`config.mk`:
```
export PLATFORM = asap7
export DESIGN_NAME = store_rmw_unit
export DESIGN_NICKNAME = d
export VERILOG_FILES = /design/src/rtl/store_rmw_unit.sv
export SDC_FILE = /design/constraint.sdc
export NUM_CORES = 1
export LEC_CHECK = 0
export BUFFER_PORTS_ARGS = -buffer_cell BUFx2_ASAP7_75t_R
export CORE_MARGIN = 1.5
export CORE_UTILIZATION = 50
export CORNER = BC
export CTS_CLUSTER_DIAMETER = 25
export DETAILED_ROUTE_END_ITERATION = 16
export GPL_ROUTABILITY_DRIVEN = 0
export PLACE_DENSITY = 0.77
export SLEW_MARGIN = 40
export SYNTH_ARGS = -nofsm -noshare
export SYNTH_HDL_FRONTEND = slang
export SYNTH_SLANG_ARGS = --single-unit
```
`constraint.sdc`:
```
# times in ps, capacitances in fF
create_clock -name clk -period 338 [get_ports clk]
set_input_delay 67.6 -clock clk [delete_from_list [all_inputs] [get_ports clk]]
set_output_delay 67.6 -clock clk [all_outputs]
set_load 2 [all_outputs]
```
`src/rtl/store_rmw_unit.sv`:
```
// Store read-modify-write unit: merges byte/half stores into a full memory word
// via a read, and writes whole words directly.

package store_rmw_pkg;

    localparam logic [1:0] WCONV_WORD = 2'b00;
    localparam logic [1:0] WCONV_HALF = 2'b01;
    localparam logic [1:0] WCONV_BYTE = 2'b10;

    function automatic logic is_misaligned(input logic [1:0] width, input logic [1:0] lane);
        return ((width == WCONV_HALF) && lane[0]) ||
               ((width == WCONV_WORD) && (lane != 2'b00));
    endfunction

    // Any width code other than WORD or HALF is treated as a byte store.
    function automatic logic [31:0] merge_word(input logic [1:0]  width,
                                               input logic [1:0]  lane,
                                               input logic [31:0] mem_word,
                                               input logic [15:0] src);
        logic [31:0] merged;
        merged = mem_word;
        if (width == WCONV_HALF) begin
            if (lane[1]) merged[31:16] = src;
            else         merged[15:0]  = src;
        end else begin
            case (lane)
                2'd0:    merged[7:0]   = src[7:0];
                2'd1:    merged[15:8]  = src[7:0];
                2'd2:    merged[23:16] = src[7:0];
                default: merged[31:24] = src[7:0];
            endcase
        end
        return merged;
    endfunction

endpackage

module store_rmw_unit
    import store_rmw_pkg::*;
#(
    parameter int ADDR_W = 32
) (
    input  logic              clk,
    input  logic              rst_n,
    input  logic              iReqValid,
    output logic              oReqReady,
    input  logic [1:0]        iWidthType,
    input  logic [ADDR_W-1:0] iAddr,
    input  logic [31:0]       iRfData,
    output logic [ADDR_W-1:0] oMemAddr,
    output logic              oMemRe,
    input  logic [31:0]       iMemRdata,
    input  logic              iMemRvalid,
    output logic              oMemWe,
    output logic [31:0]       oMemWdata,
    input  logic              iMemWack,
    output logic              oDone,
    output logic              oMisalign
);

    typedef enum logic [1:0] {
        S_IDLE  = 2'd0,
        S_READ  = 2'd1,
        S_WRITE = 2'd2
    } state_e;

    state_e            state_q,     state_d;
    logic [1:0]        width_q,     width_d;
    logic [1:0]        lane_q,      lane_d;
    logic [15:0]       src_q,       src_d;
    logic [ADDR_W-1:0] mem_addr_q,  mem_addr_d;
    logic [31:0]       mem_wdata_q, mem_wdata_d;
    logic              mem_re_q,    mem_re_d;
    logic              mem_we_q,    mem_we_d;
    logic              done_q,      done_d;
    logic              misalign_q,  misalign_d;
    logic              ready_q,     ready_d;

    always_comb begin
        // NOTE: every signal gets a default before the case so no path leaves it unassigned (no latch).
        state_d     = state_q;
        width_d     = width_q;
        lane_d      = lane_q;
        src_d       = src_q;
        mem_addr_d  = mem_addr_q;
        mem_wdata_d = mem_wdata_q;
        mem_re_d    = mem_re_q;
        mem_we_d    = mem_we_q;
        ready_d     = ready_q;
        done_d      = 1'b0;
        misalign_d  = 1'b0;

        case (state_q)
            S_IDLE: begin
                if (iReqValid && ready_q) begin
                    if (is_misaligned(iWidthType, iAddr[1:0])) begin
                        misalign_d = 1'b1;
                    end else begin
                        width_d    = iWidthType;
                        lane_d     = iAddr[1:0];
                        src_d      = iRfData[15:0];
                        mem_addr_d = {iAddr[ADDR_W-1:2], 2'b00};
                        ready_d    = 1'b0;
                        if (iWidthType == WCONV_WORD) begin
                            mem_wdata_d = iRfData;
                            mem_we_d    = 1'b1;
                            state_d     = S_WRITE;
                        end else begin
                            mem_re_d = 1'b1;
                            state_d  = S_READ;
                        end
                    end
                end
            end

            S_READ: begin
                if (iMemRvalid) begin
                    mem_wdata_d = merge_word(width_q, lane_q, iMemRdata, src_q);
                    mem_re_d    = 1'b0;
                    mem_we_d    = 1'b1;
                    state_d     = S_WRITE;
                end
            end

            S_WRITE: begin
                if (iMemWack) begin
                    mem_we_d = 1'b0;
                    done_d   = 1'b1;
                    ready_d  = 1'b1;
                    state_d  = S_IDLE;
                end
            end

            default: begin
                mem_re_d = 1'b0;
                mem_we_d = 1'b0;
                ready_d  = 1'b1;
                state_d  = S_IDLE;
            end
        endcase
    end

    always_ff @(posedge clk or negedge rst_n) begin
        if (!rst_n) begin
            state_q     <= S_IDLE;
            width_q     <= WCONV_WORD;
            lane_q      <= 2'b00;
            src_q       <= '0;
            mem_addr_q  <= '0;
            mem_wdata_q <= '0;
            mem_re_q    <= 1'b0;
            mem_we_q    <= 1'b0;
            done_q      <= 1'b0;
            misalign_q  <= 1'b0;
            ready_q     <= 1'b1;
        end else begin
            // NOTE: non-blocking assignments so every flop samples the pre-edge values.
            state_q     <= state_d;
            width_q     <= width_d;
            lane_q      <= lane_d;
            src_q       <= src_d;
            mem_addr_q  <= mem_addr_d;
            mem_wdata_q <= mem_wdata_d;
            mem_re_q    <= mem_re_d;
            mem_we_q    <= mem_we_d;
            done_q      <= done_d;
            misalign_q  <= misalign_d;
            ready_q     <= ready_d;
        end
    end

    assign oReqReady = ready_q;
    assign oMemAddr  = mem_addr_q;
    assign oMemRe    = mem_re_q;
    assign oMemWe    = mem_we_q;
    assign oMemWdata = mem_wdata_q;
    assign oDone     = done_q;
    assign oMisalign = misalign_q;

endmodule

```
`asap7_excerpts/config.mk`:
```
# Excerpt of asap7/config.mk
# A value set with ?= is a default, which the design's own settings replace.
export DONT_USE_CELLS          = *x1p*_ASAP7* *xp*_ASAP7*
export DONT_USE_CELLS          += SDF* ICG*
export IO_PLACER_H             ?= M4
export IO_PLACER_V             ?= M5
export MIN_ROUTING_LAYER       ?= M2
export MIN_CLK_ROUTING_LAYER   ?= M4
export MAX_ROUTING_LAYER       ?= M7
```
`asap7_excerpts/tech.lef`:
```
# Excerpt of asap7/lef/asap7_tech_1x_201209.lef
LAYER M1
  TYPE ROUTING ;
  DIRECTION VERTICAL ;
  PITCH 0.036 ;
  WIDTH 0.018 ;
END M1
LAYER M2
  TYPE ROUTING ;
  DIRECTION HORIZONTAL ;
  WIDTH 0.018 ;
  PITCH 0.045 0.036 ;
END M2
LAYER M3
  TYPE ROUTING ;
  DIRECTION VERTICAL ;
  PITCH 0.036 ;
  WIDTH 0.018 ;
END M3
LAYER M4
  TYPE ROUTING ;
  DIRECTION HORIZONTAL ;
  PITCH 0.048 ;
  WIDTH 0.024 ;
END M4
LAYER M5
  TYPE ROUTING ;
  DIRECTION VERTICAL ;
  PITCH 0.048 ;
  WIDTH 0.024 ;
END M5
LAYER M6
  TYPE ROUTING ;
  DIRECTION HORIZONTAL ;
  PITCH 0.064 ;
  WIDTH 0.032 ;
END M6
LAYER M7
  TYPE ROUTING ;
  DIRECTION VERTICAL ;
  PITCH 0.064 ;
  WIDTH 0.032 ;
  TYPE ROUTING ;
  DIRECTION VERTICAL ;
END M7
# Excerpt of asap7/lef/asap7sc7p5t_28_R_1x_220121a.lef
SITE asap7sc7p5t
  CLASS CORE ;
  SIZE 0.054 BY 0.270 ;
END asap7sc7p5t
```
`asap7_excerpts/setRC.tcl`:
```
# Excerpt of asap7/setRC.tcl
# Resistance in kohm and capacitance in fF, per um of wire. Final timing uses extracted values instead.
set_layer_rc -layer M2 -resistance 4.62311E-02 -capacitance 1.84542E-01
set_layer_rc -layer M3 -resistance 3.63251E-02 -capacitance 1.53955E-01
set_layer_rc -layer M4 -resistance 2.03083E-02 -capacitance 1.89434E-01
set_layer_rc -layer M5 -resistance 1.93005E-02 -capacitance 1.71593E-01
set_layer_rc -layer M6 -resistance 1.18619E-02 -capacitance 1.76146E-01
set_layer_rc -layer M7 -resistance 1.25311E-02 -capacitance 1.47030E-01
set_wire_rc -signal -resistance 3.23151E-02 -capacitance 1.73323E-01
set_wire_rc -clock -resistance 5.13971E-02 -capacitance 1.44549E-01
```
`asap7_excerpts/cells.lib`:
```
/* Parts of the Liberty data used for synthesis and timing (excerpt, values as in the source).
   Cells: for some kinds of gate, the type with the most total area after synthesis of run 1. Some
   cells of the worst setup path after synthesis of run 1 are included. Delay tables are given for
   some arcs of that path, cut to the rows and columns near its slews and loads. The other tables
   are samples, cut to their first index points. All files have the units and conditions of the
   first. Everything else is left out. */
/* asap7/lib/NLDM/asap7sc7p5t_AO_RVT_FF_nldm_211120.lib.gz */
library (asap7sc7p5t_AO_RVT_FF_nldm_211120) {
  delay_model : table_lookup;
  capacitive_load_unit (1,ff);
  leakage_power_unit : "1pW";
  time_unit : "1ps";
  voltage_unit : "1V";
  input_threshold_pct_fall : 50;
  input_threshold_pct_rise : 50;
  nom_temperature : 0;
  nom_voltage : 0.77;
  output_threshold_pct_fall : 50;
  output_threshold_pct_rise : 50;
  slew_lower_threshold_pct_fall : 10;
  slew_lower_threshold_pct_rise : 10;
  slew_upper_threshold_pct_fall : 90;
  slew_upper_threshold_pct_rise : 90;
  operating_conditions (PVT_0P77V_0C) {
    process : 1;
    temperature : 0;
    voltage : 0.77;
  }
  lu_table_template (delay_template_7x7_x1) {
    variable_1 : input_net_transition;
    variable_2 : total_output_net_capacitance;
  }
  cell (AO21x1_ASAP7_75t_R) {
    area : 0.08748;
    leakage_power () {
      value : 82.0151;
    }
    pin (Y) {
      direction : output;
      function : "(A1 * A2) + (B)";
    }
    pin (A1) {
      direction : input;
      capacitance : 0.620008;
    }
    pin (A2) {
      direction : input;
      capacitance : 0.634173;
    }
    pin (B) {
      direction : input;
      capacitance : 0.634463;
    }
  }
  cell (AOI21x1_ASAP7_75t_R) {
    area : 0.11664;
    pin (Y) {
      direction : output;
      function : "(!A1 * !B) + (!A2 * !B)";
      timing () {
        related_pin : "A1";
        timing_sense : negative_unate;
        timing_type : combinational;
        cell_fall (delay_template_7x7_x1) {
          index_1 ("5, 10");
          index_2 ("1.44, 2.88");
          values ( \
            "7.81533, 10.717", \
            "9.24866, 12.1756" \
          );
        }
      }
    }
    pin (A1) {
      direction : input;
      capacitance : 1.23979;
    }
    pin (A2) {
      direction : input;
      capacitance : 1.08977;
    }
    pin (B) {
      direction : input;
      capacitance : 1.24162;
    }
  }
}
/* asap7/lib/NLDM/asap7sc7p5t_INVBUF_RVT_FF_nldm_220122.lib.gz */
library (asap7sc7p5t_INVBUF_RVT_FF_nldm_211120) {
  lu_table_template (delay_template_7x7_x1) {
    variable_1 : input_net_transition;
    variable_2 : total_output_net_capacitance;
  }
  cell (INVx1_ASAP7_75t_R) {
    area : 0.04374;
    leakage_power () {
      value : 32.6162;
    }
    pin (Y) {
      direction : output;
      function : "!A";
      timing () {
        related_pin : "A";
        timing_sense : negative_unate;
        timing_type : combinational;
        cell_rise (delay_template_7x7_x1) {
          index_1 ("5, 10");
          index_2 ("0.72, 1.44, 2.88");
          values ( \
            "5.14806, 7.10554, 10.9386", \
            "6.61307, 8.77241, 12.5882" \
          );
        }
      }
    }
    pin (A) {
      direction : input;
      capacitance : 0.683716;
    }
  }
}
/* asap7/lib/NLDM/asap7sc7p5t_OA_RVT_FF_nldm_211120.lib.gz */
library (asap7sc7p5t_OA_RVT_FF_nldm_211120) {
  lu_table_template (delay_template_7x7_x1) {
    variable_1 : input_net_transition;
    variable_2 : total_output_net_capacitance;
  }
  cell (OA31x2_ASAP7_75t_R) {
    area : 0.2187;
    pin (Y) {
      direction : output;
      function : "(A1 * B1) + (A2 * B1) + (A3 * B1)";
      timing () {
        related_pin : "A1";
        timing_sense : positive_unate;
        timing_type : combinational;
        cell_rise (delay_template_7x7_x1) {
          index_1 ("5, 10, 20, 40");
          index_2 ("1.44, 2.88");
          values ( \
            "21.0511, 23.8419", \
            "22.3755, 25.1763", \
            "25.3348, 28.122", \
            "30.8592, 33.5804" \
          );
        }
      }
    }
    pin (A1) {
      direction : input;
      capacitance : 0.976859;
    }
    pin (A2) {
      direction : input;
      capacitance : 0.981166;
    }
    pin (A3) {
      direction : input;
      capacitance : 1.15869;
    }
    pin (B1) {
      direction : input;
      capacitance : 0.556164;
    }
  }
}
/* asap7/lib/NLDM/asap7sc7p5t_SIMPLE_RVT_FF_nldm_211120.lib.gz */
library (asap7sc7p5t_SIMPLE_RVT_FF_nldm_250407) {
  lu_table_template (delay_template_7x7) {
    variable_1 : input_net_transition;
    variable_2 : total_output_net_capacitance;
  }
  cell (NAND2x2_ASAP7_75t_R) {
    area : 0.1458;
    pin (Y) {
      direction : output;
      function : "(!A) + (!B)";
      timing () {
        related_pin : "A";
        timing_sense : negative_unate;
        timing_type : combinational;
        cell_rise (delay_template_7x7) {
          index_1 ("10, 20, 40");
          index_2 ("5.76, 11.52");
          values ( \
            "15.3199, 23.0438", \
            "18.7669, 26.515", \
            "24.8643, 33.517" \
          );
        }
      }
    }
    pin (A) {
      direction : input;
      capacitance : 2.09909;
    }
    pin (B) {
      direction : input;
      capacitance : 2.22176;
    }
  }
  cell (NOR2x1_ASAP7_75t_R) {
    area : 0.08748;
    cell_leakage_power : 45.8729;
    leakage_power () {
      value : 45.8729;
    }
    pin (Y) {
      direction : output;
      function : "(!A * !B)";
    }
    pin (A) {
      direction : input;
      capacitance : 1.08944;
    }
    pin (B) {
      direction : input;
      capacitance : 1.10419;
    }
  }
}
/* asap7/lib/NLDM/asap7sc7p5t_SEQ_RVT_FF_nldm_220123.lib */
library (asap7sc7p5t_SEQ_RVT_FF_nldm_220123) {
  power_lut_template (passive_power_template_7x1) {
    variable_1 : input_transition_time;
  }
  cell (DFFASRHQNx1_ASAP7_75t_R) {
    area : 0.37908;
    leakage_power () {
      value : 190.671;
    }
    pin (QN) {
      direction : output;
      function : "IQN";
    }
    pin (CLK) {
      direction : input;
      capacitance : 0.503152;
      internal_power () {
        when : "(!D * !RESETN * !SETN * !QN)";
        rise_power (passive_power_template_7x1) {
          index_1 ("5, 10");
          values ( \
            "0.3345, 0.32966" \
          );
        }
      }
    }
    pin (D) {
      direction : input;
      capacitance : 0.623429;
    }
    pin (RESETN) {
      direction : input;
      capacitance : 0.802909;
    }
    pin (SETN) {
      direction : input;
      capacitance : 1.16446;
    }
    ff (IQN,IQNN) {
      clear : "!SETN";
      clocked_on : "CLK";
      next_state : "!D";
      preset : "!RESETN";
    }
  }
}
```
The excerpt's cells in the synthesized netlist of run 1

Instances and area:

| cell type                     | number | total area (µm²) |
|---|---|---|
| DFFASRHQNx1                   | 89     | 33.738 |
| AO21x1                        | 126    | 11.022 |
| NOR2x1                        | 67     | 5.861 |
| INVx1                         | 86     | 3.762 |
| OA31x2                        | 8      | 1.750 |
| AOI21x1                       | 3      | 0.350 |
| NAND2x2                       | 1      | 0.146 |
| types not in the excerpt (21) | 190    | 19.012 |
| all cells                     | 570    | 75.641 |

Cell delays on the worst setup path before layout of run 1

No wires, ideal clock.

Kind: input to register
Arrival at the input port: 67.6 ps

Arc by arc:

| cell type | arc     | edge in and out | input slew (ps) | load capacitance (fF) | arc delay (ps) |
|---|---|---|---|---|---|
| INVx1     | A to Y  | fall to rise    | 0.0             | 1.22                  | 4.9 |
| AOI21x1   | A1 to Y | rise to fall    | 8.1             | 2.36                  | 10.6 |
| OA22x2    | B2 to Y | fall to fall    | 15.3            | 0.69                  | 20.6 |
| BUFx3     | A to Y  | fall to fall    | 6.9             | 6.21                  | 17.5 |
| NAND2x2   | A to Y  | fall to rise    | 13.5            | 6.24                  | 17.2 |
| BUFx6f    | A to Y  | rise to rise    | 24.5            | 7.84                  | 18.9 |
| OA31x2    | A1 to Y | rise to rise    | 11.7            | 0.62                  | 21.3 |

Data arrival time: 178.5 ps
Data required time: 323.3 ps
Slack: 144.8 ps

==> reports/results.tsv, run 1 <==
stage	metric	value	unit
status	status	complete, no violations	
worst_setup_path	Worst EP required	374	ps
clocking	Root Buffer	BUFx4	
floorplanning	starting density of the core	0.508	
floorplanning	Core ar.	149	sq um
final_layout	final core utilization	0.628	
floorplanning	Top Ports	172	
worst_setup_path	Worst Path Buf+Inv	0	
synthesis	XOR/XNOR Fraction of Synth Area	0	
routing	DRT M2 WL	661	um
timing	Min Clock Period, post-route	251	ps
worst_setup_path	CP Launch Type	flop	
synthesis	largest family of logic cells by synthesized area	compound AO/OA/AOI/OAI gates	
clocking	CTS hold repair buffers	0	
grt	vias in the first global route	5649	
synthesis	Mapped Avg Cell Area	0.133	sq um
routing	WL final	1.87	mm
placement	post-DP HPWL	1.43	mm
final_layout	Filler Cells Inserted	866	
clocking	Post-CTS Resized	0	
worst_setup_path	crit-path max cell delay	66	ps
clocking	clock net sink count	89	
timing	unrepaired setup endpoints after global routing	no	
clocking	Longest Clk Path Bufs	2	
routing	drt pass-1 iters	4	
floorplanning	height of the chip	15.3	um
final_layout	design area	93.6	sq um
synthesis	Mapped Area	75.6	sq um
placement	placed inst area	91.9	sq um
synthesis	register bit total from synthesis	89	
final_layout	fin nets	909	
timing	worst setup margin	86.6	ps
power	worst ir drop on vdd	6.37	mV
final_layout	Sequential cell area	33.7	sq um
clocking	CTS clk-pin slew, worst paths	21	ps
floorplanning	die width	15.3	um
min_path	min-delay worst type	input port to flop	
power	Pleak	42.5	nW
final_layout	multi-input logic area	34.4	sq um
final_layout	Layout area overhead	23.7	%
routing	DR iter-0 viols	190	
timing	Worst Skew	3.51	ps
worst_setup_path	crit-path cells	AND2x4, OAI21x1, OA211x2, NAND2x2, OA31x2	
timing	fin crit share	0.744	
routing	Via density	6.83	
power	pwr/cell area	26900	mW/mm^2
worst_setup_path	Critical Path Fanout Max	33	
routing	Highest Signal Layer	M5	
routing	DR WL/cell	2.08	um
clocking	post-CTS setup buffer count	0	
final_layout	ANT cells	0	
flow_run	MaxCap Viol Count	0	
placement	dpl ws	90.5	ps
timing	Final Setup Violations	0	
worst_setup_path	CP max-delay cell	DFFASRHQNx1	
timing	Max Freq	3980	MHz
timing	Tightest Pin Transition	142	ps
worst_setup_path	cell family contributing the most delay on the critical path	compound AO/OA/AOI/OAI gates	
synthesis	simple-gate share of the synthesized area	0.150	
routing	Vias	6158	
routing	M3 wire length	857	um
clocking	CTS buffer count	9	
grt	All-Layer GR Usage	0.0970	
worst_setup_path	CP endpoint kind	flop	
routing	# DRC	0	
clocking	H-tree levels	3	
routing	M4 Wirelength	241	um
worst_setup_path	Data arrival, critical path	288	ps
grt	GRT overflow	0	
grt	largest net degree at the start of global routing	41	
clocking	CTS tree	done	
synthesis	Yosys cell types	28	
routing	Final ANT Viol Nets	0	
worst_setup_path	critical path class	flop to flop	
final_layout	share of layout cells above drive strength 1	0.339	
placement	I/O Buffers	169	
synthesis	post-synthesis compound-gate area fraction	0.304	
timing	fin. max-slew vios	0	
clocking	Clk Latency, worst-skew pair	49	ps
floorplanning	Die Area	234	sq um
synthesis	sequential-to-total area share from yosys stat	0.446	
grt	global-route wire length before repair	2.86	mm
timing	TNS Setup	0	ps
synthesis	total number of yosys warnings	1	
timing	Rel. slew slack	0.557	
synthesis	Synth Instances	570	
timing	Fin. Hold Viols	0	
floorplanning	row cnt	45	
synthesis	adder-cell share of the synthesized area	0	
==> Yosys cell counts <==
library cell  count  area [sq um]
OA211x2          19          2.22
OA22x2            1         0.146
NAND2x2           1         0.146
BUFx4f            1         0.117
AND2x4            1         0.146
AND2x2           10         0.875
NOR2x1           67          5.86
AO21x1          126          11.0
NAND2x1          11         0.962
DFFASRHQNx1      89          33.7
AND4x1            9         0.919
OR3x1             8         0.700
BUFx6f            4         0.583
TIEHIx1           1        0.0437
TIELOx1           1        0.0437
OA21x2           29          2.96
AO32x1            9          1.05
OA31x2            8          1.75
BUFx2            29          2.11
OAI22x1           8          1.17
AND3x1            9         0.787
OR4x1             1         0.102
INVx1            86          3.76
AOI21x1           3         0.350
BUFx3            10         0.875
AO22x1            8          1.05
OR2x2            10         0.875
OAI21x1          11          1.28
==> report_power, final <==
part	leakage [nW]	switching (mW)	internal [mW]
Sequential	10.4	0.165	0.688
Clock	1.32	0.137	0.107
Combinational	30.7	0.741	0.684
==> cells by family after synthesis <==
kind of cell | count (synthesis)
AND/OR/NAND/NOR | 127
buffers and inverters | 130
AO/OA/AOI/OAI | 222
flip-flops | 89
other | 2
==> worst paths after layout <==
| kind | start | endpoint | slack [ps] | cells after the start |
|---|---|---|---|---|
| hold reg to reg | oMemWe | oMemWe | 38 | 1 |
| max in group asynchronous | rst_n | oMemAddr[6] | 218 | 2 |
| hold / removal | iAddr[7] | oMemAddr[7] | 29 | 2 |
| setup reg to reg | state_q[1] | oMemWdata[25] | 87 | 5 |
| setup / recovery | state_q[1] | oMemWdata[25] | 87 | 5 |
| min in group asynchronous | rst_n | oMemAddr[18] | 41 | 1 |
==> registers in the layout (all words and copies together) (netlist names), 2 cells and up <==
| register | flops |
|---|---|
| src_q | 16 |
| lane_q | 2 |
| state_q | 2 |
| width_q | 2 |
| oMemAddr | 30 |
| oMemWdata | 32 |
==> layer usage <==
| metal | global-route usage | up-vias |
|---|---|---|
| M3 | 0.185 | 472 |
| M2 | 0.209 | 3300 |
| M7 | 0 | - |
| M4 | 0.0416 | 103 |
| M1 | - | 2283 |
| M5 | 0.0429 | 0 |
| M6 | 0 | 0 |
==> final cells by class <==
type                       instances  share of cell area
clock buffer                      12              0.0150
clock inverter                     4             0.00327
inverter                          86              0.0402
multi-input combinational        349               0.367
sequential                        89               0.361
tap                               90              0.0280
tie                               91              0.0425
timing repair buffer             180               0.143
==> stage by stage <==
stage	hold WS (ps)	cells	total power, mW
final	28.6	901	2.52
after global routing	25.8	901	2.62
after global placement	38.7	885	2.26
after CTS	27.3	901	2.53
after detailed placement	38.8	885	2.29
after floorplan	37.0	659	2.02
==> worst register-to-register path, stage by stage, from the launching register on <==
cell	delay (ps)
DFFASRHQNx1	66
AND2x4	25
OAI21x1	10
OA211x2	32
NAND2x2	51
OA31x2	54
==> placed cells by master, fill, tap and decap left out, types with 9 or more instances in the layout <==
| master | instances |
|---|---|
| AND3x1 | 9 |
| OA21x2 | 29 |
| OR2x2 | 10 |
| AO21x1 | 126 |
| TIEHIx1 | 89 |
| NAND2x1 | 11 |
| OA211x2 | 19 |
| AND2x2 | 10 |
| AO32x1 | 9 |
| AND4x1 | 9 |
| OAI21x1 | 11 |
| BUFx2 | 170 |
| BUFx4 | 9 |
| BUFx3 | 9 |
| INVx1 | 86 |
| DFFASRHQNx1 | 89 |
| NOR2x1 | 67 |
Power figures use the tool's default switching activity.
==> run 2, diff against run 1 <==
ABC_AREA = 1   (was default)
clock period = 210 ps   (was 338 ps; I/O delays follow)
==> reports/results.tsv, run 2 <==
stage	metric	value	unit	change
min_path	min-delay worst type	input port to asynchronous set/reset pin		
worst_setup_path	worst reg-to-reg path cell count	9		+4
routing	drt pass-1 iters	3		-1
grt	global-route wire length before repair	3.42	mm	+20%
routing	Vias	7256		+18%
clocking	Longest Clk Path Bufs	2		unchanged
placement	I/O Buffers	169		unchanged
clocking	Clk Latency, worst-skew pair	50	ps	about the same
power	worst ir drop on vdd	11.9	mV	+87%
timing	worst setup margin	11.8	ps	-74.8 ps
final_layout	fin nets	1131		+24%
grt	GRT overflow	0		unchanged
floorplanning	Core ar.	192	sq um	+29%
final_layout	final core utilization	0.622		-0.00624
floorplanning	Die Area	288	sq um	+23%
synthesis	Mapped Area	97.7	sq um	+29%
worst_setup_path	CP Launch Type	flop		
worst_setup_path	Worst Path Buf+Inv	4		+4
worst_setup_path	crit-path max cell delay	41	ps	-25 ps
floorplanning	height of the chip	17.0	um	+11%
grt	All-Layer GR Usage	0.0927		-0.00430
routing	M3 wire length	1.04	mm	+21%
floorplanning	die width	17.0	um	+11%
final_layout	final std cells w/o fill	1135		+26%
synthesis	total number of yosys warnings	1		unchanged
timing	unrepaired setup endpoints after global routing	no		
worst_setup_path	Worst EP required	246	ps	-128 ps
synthesis	Yosys cell types	24		-14%
final_layout	share of layout cells above drive strength 1	0.325		-0.0138
grt	largest net degree at the start of global routing	33		-20%
worst_setup_path	cell family contributing the most delay on the critical path	buffers and inverters		
synthesis	Mapped Avg Cell Area	0.128	sq um	-3.8%
status	status	finished, violations left		
synthesis	largest family of logic cells by synthesized area	simple AND/OR/NAND/NOR gates		
synthesis	Commonest cells post-synth	NAND2x1 (134), INVx1 (99), AOI21x1 (89), DFFASRHQNx1 (89)		
worst_setup_path	critical path class	flop to flop		
power	Pleak	59.0	nW	+39%
timing	fin. max-slew vios	0		unchanged
timing	Fin. Hold Viols	1		+1
synthesis	dominant register cell in the synthesized netlist	DFFASRHQNx1		
routing	DR iter-0 viols	128		-33%
final_layout	Layout area overhead	22.2	%	
routing	Final ANT Viol Nets	0		unchanged
power	Tot Pwr	5.03	mW	+100%
flow_run	MaxCap Viol Count	0		unchanged
clocking	H-tree levels	3		unchanged
worst_setup_path	critical register-to-register path startpoint	state_q[0]		
synthesis	XOR/XNOR Fraction of Synth Area	0		unchanged
final_layout	commonest non-fill, non-tap cell in the layout	BUFx2		
routing	DR WL/cell	1.94	um	-6.7%
placement	Placed Cells	1100		+24%
clocking	clock net sink count	89		unchanged
synthesis	sequential-to-total area share from yosys stat	0.345		-0.101
clocking	CTS clk-pin slew, worst paths	22	ps	+2 ps
routing	M4 Wirelength	199	um	-17%
synthesis	register bit total from synthesis	89		unchanged
floorplanning	Top Ports	172		unchanged
timing	TNS Setup	0	ps	unchanged
synthesis	area leader, netlist	DFFASRHQNx1		
timing	Final Setup Violations	0		unchanged
routing	Via density	6.39		-6.5%
timing	Worst Skew	3.12	ps	-0.395 ps
final_layout	design area	119	sq um	+28%
status	failing checks	hold timing		
worst_setup_path	crit-path cells	BUFx3, INVx3, NAND3x1, NAND2x2, INVx3, NAND2x2, BUFx3, OAI21x1, NAND2x2		
placement	dpl ws	6.21	ps	-84.3 ps
timing	Rel. slew slack	0.701		+0.144
worst_setup_path	R2R Setup Slk	12	ps	-75 ps
final_layout	max FFs per register	32		unchanged
synthesis	Synth top area share	0.345		-0.101
timing	Fin Hold WS	-0.867	ps	-29.5 ps
routing	WL final	2.20	mm	+18%
timing	Min Clock Period, post-route	198	ps	-53.2 ps
final_layout	ANT cells	0		unchanged
final_layout	commonest non-fill, non-tap cells in the layout	BUFx2 (187), NAND2x1 (133), INVx1 (99)		
floorplanning	starting density of the core	0.509		+0.00116
worst_setup_path	CP max-delay cell	DFFASRHQNx1		
worst_setup_path	cell mode on critical path	NAND2x2		
synthesis	adder-cell share of the synthesized area	0		unchanged
synthesis	Synth Instances	765		+34%
routing	# DRC	0		unchanged
worst_setup_path	Reg-to-Reg End	oMemWdata[7]		
synthesis	count leader, synth	NAND2x1		
synthesis	largest cells by area after synthesis	DFFASRHQNx1 (35%), NAND2x1 (12%), AOI21x1 (11%), OAI21x1 (10%), NOR2x1 (7.6%)		
worst_setup_path	Critical Path Fanout Max	13		-61%
routing	DRT M2 WL	820	um	+24%
power	pwr/cell area	42200	mW/mm^2	+57%
timing	Tightest Pin Transition	95.6	ps	-46.0 ps
synthesis	simple-gate share of the synthesized area	0.282		+0.132
clocking	CTS tree	done		
grt	vias in the first global route	6754		+20%
clocking	Post-CTS Resized	0		unchanged
worst_setup_path	CP endpoint kind	flop		
timing	Max Freq	5050	MHz	+27%
worst_setup_path	Data arrival, critical path	234	ps	-53 ps
synthesis	post-synthesis compound-gate area fraction	0.270		-0.0340
synthesis	Async SR Flop Fraction	1.00		unchanged
clocking	Root Buffer	BUFx4		
clocking	CTS buffer count	9		unchanged
timing	fin crit share	0.944		+0.200
floorplanning	row cnt	51		+13%
placement	placed inst area	116	sq um	+26%
placement	post-DP HPWL	1.70	mm	+19%
==> run 2: cell types whose count changed after synthesis, sizes merged, moves of 27 or more <==
cell	previous run	this run
AOI21	3	89
AO21	126	4
OA21	29	56
NAND2	12	161
OAI21	11	85
==> run 2: worst max path at each step <==
stage          cells past startpoint       endpoint  startpoint
2_1_floorplan                      8  oMemWdata[21]  width_q[0]
6_report                           9   oMemWdata[7]  state_q[0]
4_1_cts                            8     state_q[0]  state_q[1]
3_3_place_gp                       8     state_q[0]  state_q[1]
3_5_place_dp                       8     state_q[0]  state_q[1]
5_1_grt                            9     state_q[0]  state_q[0]
==> run 2: logic make-up (layout without fill, tap and decap cells) <==
logic type	after synthesis	count (layout)
and+or+nand+nor	274	274
DFF	89	89
buffers and inverters	166	345
AOI/OAI and AO/OA	234	234
other	2	91
==> run 2: repair_timing <==
item,4_1_cts,5_1_grt
setup buffers,0,1
hold endpoints to repair,0,18
hold buffers,0,18
setup endpoints to repair,0,7
==> run 2: final cells by class <==
class                           instances  area, sq um
Clock buffer                           10         1.09
Tap cell                              102         2.97
Timing Repair Buffer                  224         17.9
Sequential cell                        89         33.7
Multi-Input combinational cell        508         53.9
Clock inverter                          6         1.02
Tie cell                               91         3.98
Fill cell                            1088         72.5
Inverter                              105         4.72
==> run 2: power breakdown <==
group / switching [mW] / internal, mW / leakage [nW]
combinational: 1.98 / 1.28 / 47.0
sequential: 0.290 / 1.08 / 10.6
clock: 0.254 / 0.148 / 1.31
total: 2.52 / 2.51 / 59.0
==> run 2: metal layers <==
| layer | share of wire | global-route usage | vias to the layer above |
|---|---|---|---|
| M1 | - | - | 2821 |
| M2 | 0.37 | 0.214 | 3898 |
| M3 | 0.47 | 0.175 | 408 |
| M4 | 0.090 | 0.0284 | 127 |
| M5 | 0.065 | 0.0385 | 2 |
| M6 | 0 | 0 | 0 |
| M7 | 0 | 0 | - |
==> run 2: worst register-to-register path: stages (launching register included) <==
cell and delay, ps:
DFFASRHQNx1 41, BUFx3 22, INVx3 13, NAND3x1 16
NAND2x2 19, INVx3 8, NAND2x2 9, BUFx3 25
OAI21x1 22, NAND2x2 11
==> run 3, diff against run 2 <==
CORE_ASPECT_RATIO = 0.8   (was default)
==> reports/results.tsv, run 3 (synthesized netlist as in run 2, its figures left out) <==
stage	metric	value	unit	change
power	worst ir drop on vdd	13.5	mV	+13%
status	status	complete, no violations		
floorplanning	row cnt	45		-12%
grt	GRT overflow	0		unchanged
clocking	H-tree levels	3		unchanged
clocking	Clk Latency, worst-skew pair	51	ps	about the same
worst_setup_path	Data arrival, critical path	241	ps	+7 ps
final_layout	fin nets	1115		-1.4%
worst_setup_path	Critical Path Fanout Max	17		+4
power	Tot Pwr	5.03	mW	-0.18%
timing	TNS Setup	0	ps	unchanged
worst_setup_path	CP max-delay cell	DFFASRHQNx1		
clocking	CTS buffer count	9		unchanged
worst_setup_path	Worst Path Buf+Inv	1		-3
timing	Fin. Hold Viols	0		-1
worst_setup_path	cell family contributing the most delay on the critical path	flip-flops		
placement	Placed Cells	1089		-1.0%
final_layout	final std cells w/o fill	1107		-2.5%
clocking	CTS tree	done		
min_path	WHS Endpoint	oMemAddr[13]		
final_layout	commonest non-fill, non-tap cells in the layout	BUFx2 (171), NAND2x1 (133), INVx1 (99)		
clocking	Post-CTS Resized	0		unchanged
timing	Worst Skew	4.17	ps	+1.05 ps
worst_setup_path	crit-path max cell delay	74	ps	+33 ps
grt	All-Layer GR Usage	0.0964		+0.00372
routing	DR iter-0 viols	97		-24%
final_layout	Layout area overhead	20.6	%	
worst_setup_path	Worst EP required	247	ps	about the same
clocking	Longest Clk Path Bufs	2		unchanged
worst_setup_path	CP endpoint kind	flop		
timing	Min Clock Period, post-route	205	ps	+6.37 ps
placement	post-DP HPWL	1.80	mm	+5.4%
grt	global-route wire length before repair	3.60	mm	+5.2%
grt	vias in the first global route	6918		+2.4%
floorplanning	Core ar.	190	sq um	-1.2%
min_path	Hold Path Cell Cnt	2		
power	pwr/cell area	42700	mW/mm^2	+1.2%
timing	Final Setup Violations	0		unchanged
clocking	CTS clk-pin slew, worst paths	23	ps	about the same
routing	Final ANT Viol Nets	0		unchanged
grt	largest net degree at the start of global routing	33		unchanged
timing	fin crit share	0.974		+0.0303
routing	DR WL/cell	2.06	um	+6.1%
routing	drt pass-1 iters	3		unchanged
timing	Fin Hold WS	2.76	ps	+3.63 ps
routing	Vias	7399		+2.0%
final_layout	Filler Cells Inserted	1116		+2.6%
worst_setup_path	critical register-to-register path startpoint	lane_q[1]		
final_layout	max FFs per register	32		unchanged
placement	I/O Buffers	169		unchanged
timing	Rel. slew slack	0.695		-0.00654
worst_setup_path	Reg-to-Reg End	oMemWdata[4]		
worst_setup_path	R2R Setup Slk	5	ps	-6 ps
worst_setup_path	worst reg-to-reg path cell count	7		-2
floorplanning	Top Ports	172		unchanged
final_layout	commonest non-fill, non-tap cell in the layout	BUFx2		
min_path	Hold Crit Start	iAddr[13]		
worst_setup_path	crit-path cells	BUFx3, NOR2x1, NOR2x1, AOI21x1, AOI21x1, NAND2x1, NAND2x2		
routing	# DRC	0		unchanged
min_path	min-delay worst type	input port to flop		
final_layout	multi-input logic area	53.9	sq um	unchanged
final_layout	Sequential cell area	33.7	sq um	unchanged
clocking	clock net sink count	89		unchanged
flow_run	MaxCap Viol Count	0		unchanged
final_layout	ANT cells	0		unchanged
final_layout	share of layout cells above drive strength 1	0.315		-0.0106
worst_setup_path	critical path class	flop to flop		
floorplanning	Die Area	289	sq um	+0.19%
clocking	Root Buffer	BUFx4		
final_layout	final core utilization	0.621		-0.000986
floorplanning	height of the chip	15.5	um	-8.7%
power	Pleak	57.7	nW	-2.1%
worst_setup_path	CP Launch Type	flop		
timing	unrepaired setup endpoints after global routing	no		
routing	Via density	6.68		+4.5%
floorplanning	die width	18.6	um	+9.7%
routing	WL final	2.28	mm	+3.5%
timing	Tightest Pin Transition	97.7	ps	+2.09 ps
timing	fin. max-slew vios	0		unchanged
floorplanning	starting density of the core	0.515		+0.00599
timing	Max Freq	4890	MHz	-3.1%
run 3: changes by cell type in the layout (fill, tap and decap cells not counted):
cell and change:
INVx5 -1, BUFx8 -1, BUFx3 +4, INVx4 +2
BUFx6f -4, CKINVDCx6p67 +1, BUFx2 -16, INVx3 -1
run 3: how the worst max path moves through the flow:
stage / slack, ps / depth (start not counted) / startpoint / end
after floorplan: 30 / 8 / width_q[0] / oMemWdata[21]
after global placement: 10 / 8 / iWidthType[0] / oMemWdata[7]
after detailed placement: 6 / 8 / iWidthType[0] / oMemWdata[27]
after CTS: 9 / 7 / state_q[1] / oMemWdata[4]
after global routing: 1 / 7 / state_q[1] / oMemWdata[29]
final: 5 / 7 / lane_q[1] / oMemWdata[4]
run 3: per-layer routing:
layer / share of wire / vias up / routed length [um] / track usage
M1: - / 2789 / - / -
M5: 0.067 / 8 / 153 / 0.0389
M7: 0 / - / 0 / 0
M3: 0.44 / 469 / 995 / 0.171
M2: 0.39 / 4001 / 887 / 0.236
M4: 0.11 / 132 / 241 / 0.0298
M6: 0 / 0 / 0 / 0
run 3: timing repair:
item	CTS	global route
endpoints found under the hold margin	1	1
endpoints found under the setup margin	0	0
hold buffers	1	1
setup buffers	0	0
run 3: per-stage QoR:
step	cell area (sq um)	worst slack, ps
CTS	118	9.03
floorplan	102	30.3
detailed placement	115	5.70
global route	118	1.28
global placement	115	10.0
finish	118	5.44
run 3: power by group:
part           internal, mW  leakage (nW)  switching, mW
clock network         0.133          1.27          0.264
registers              1.08          10.6          0.295
logic                  1.27          45.8           1.98
run 3: area by class of cell:
class,instances,area share
Timing Repair Buffer,208,0.140
Tap cell,90,0.0223
Sequential cell,89,0.286
Tie cell,91,0.0338
Inverter,105,0.0401
Multi-Input combinational cell,508,0.458
Clock buffer,9,0.00780
Clock inverter,7,0.0116
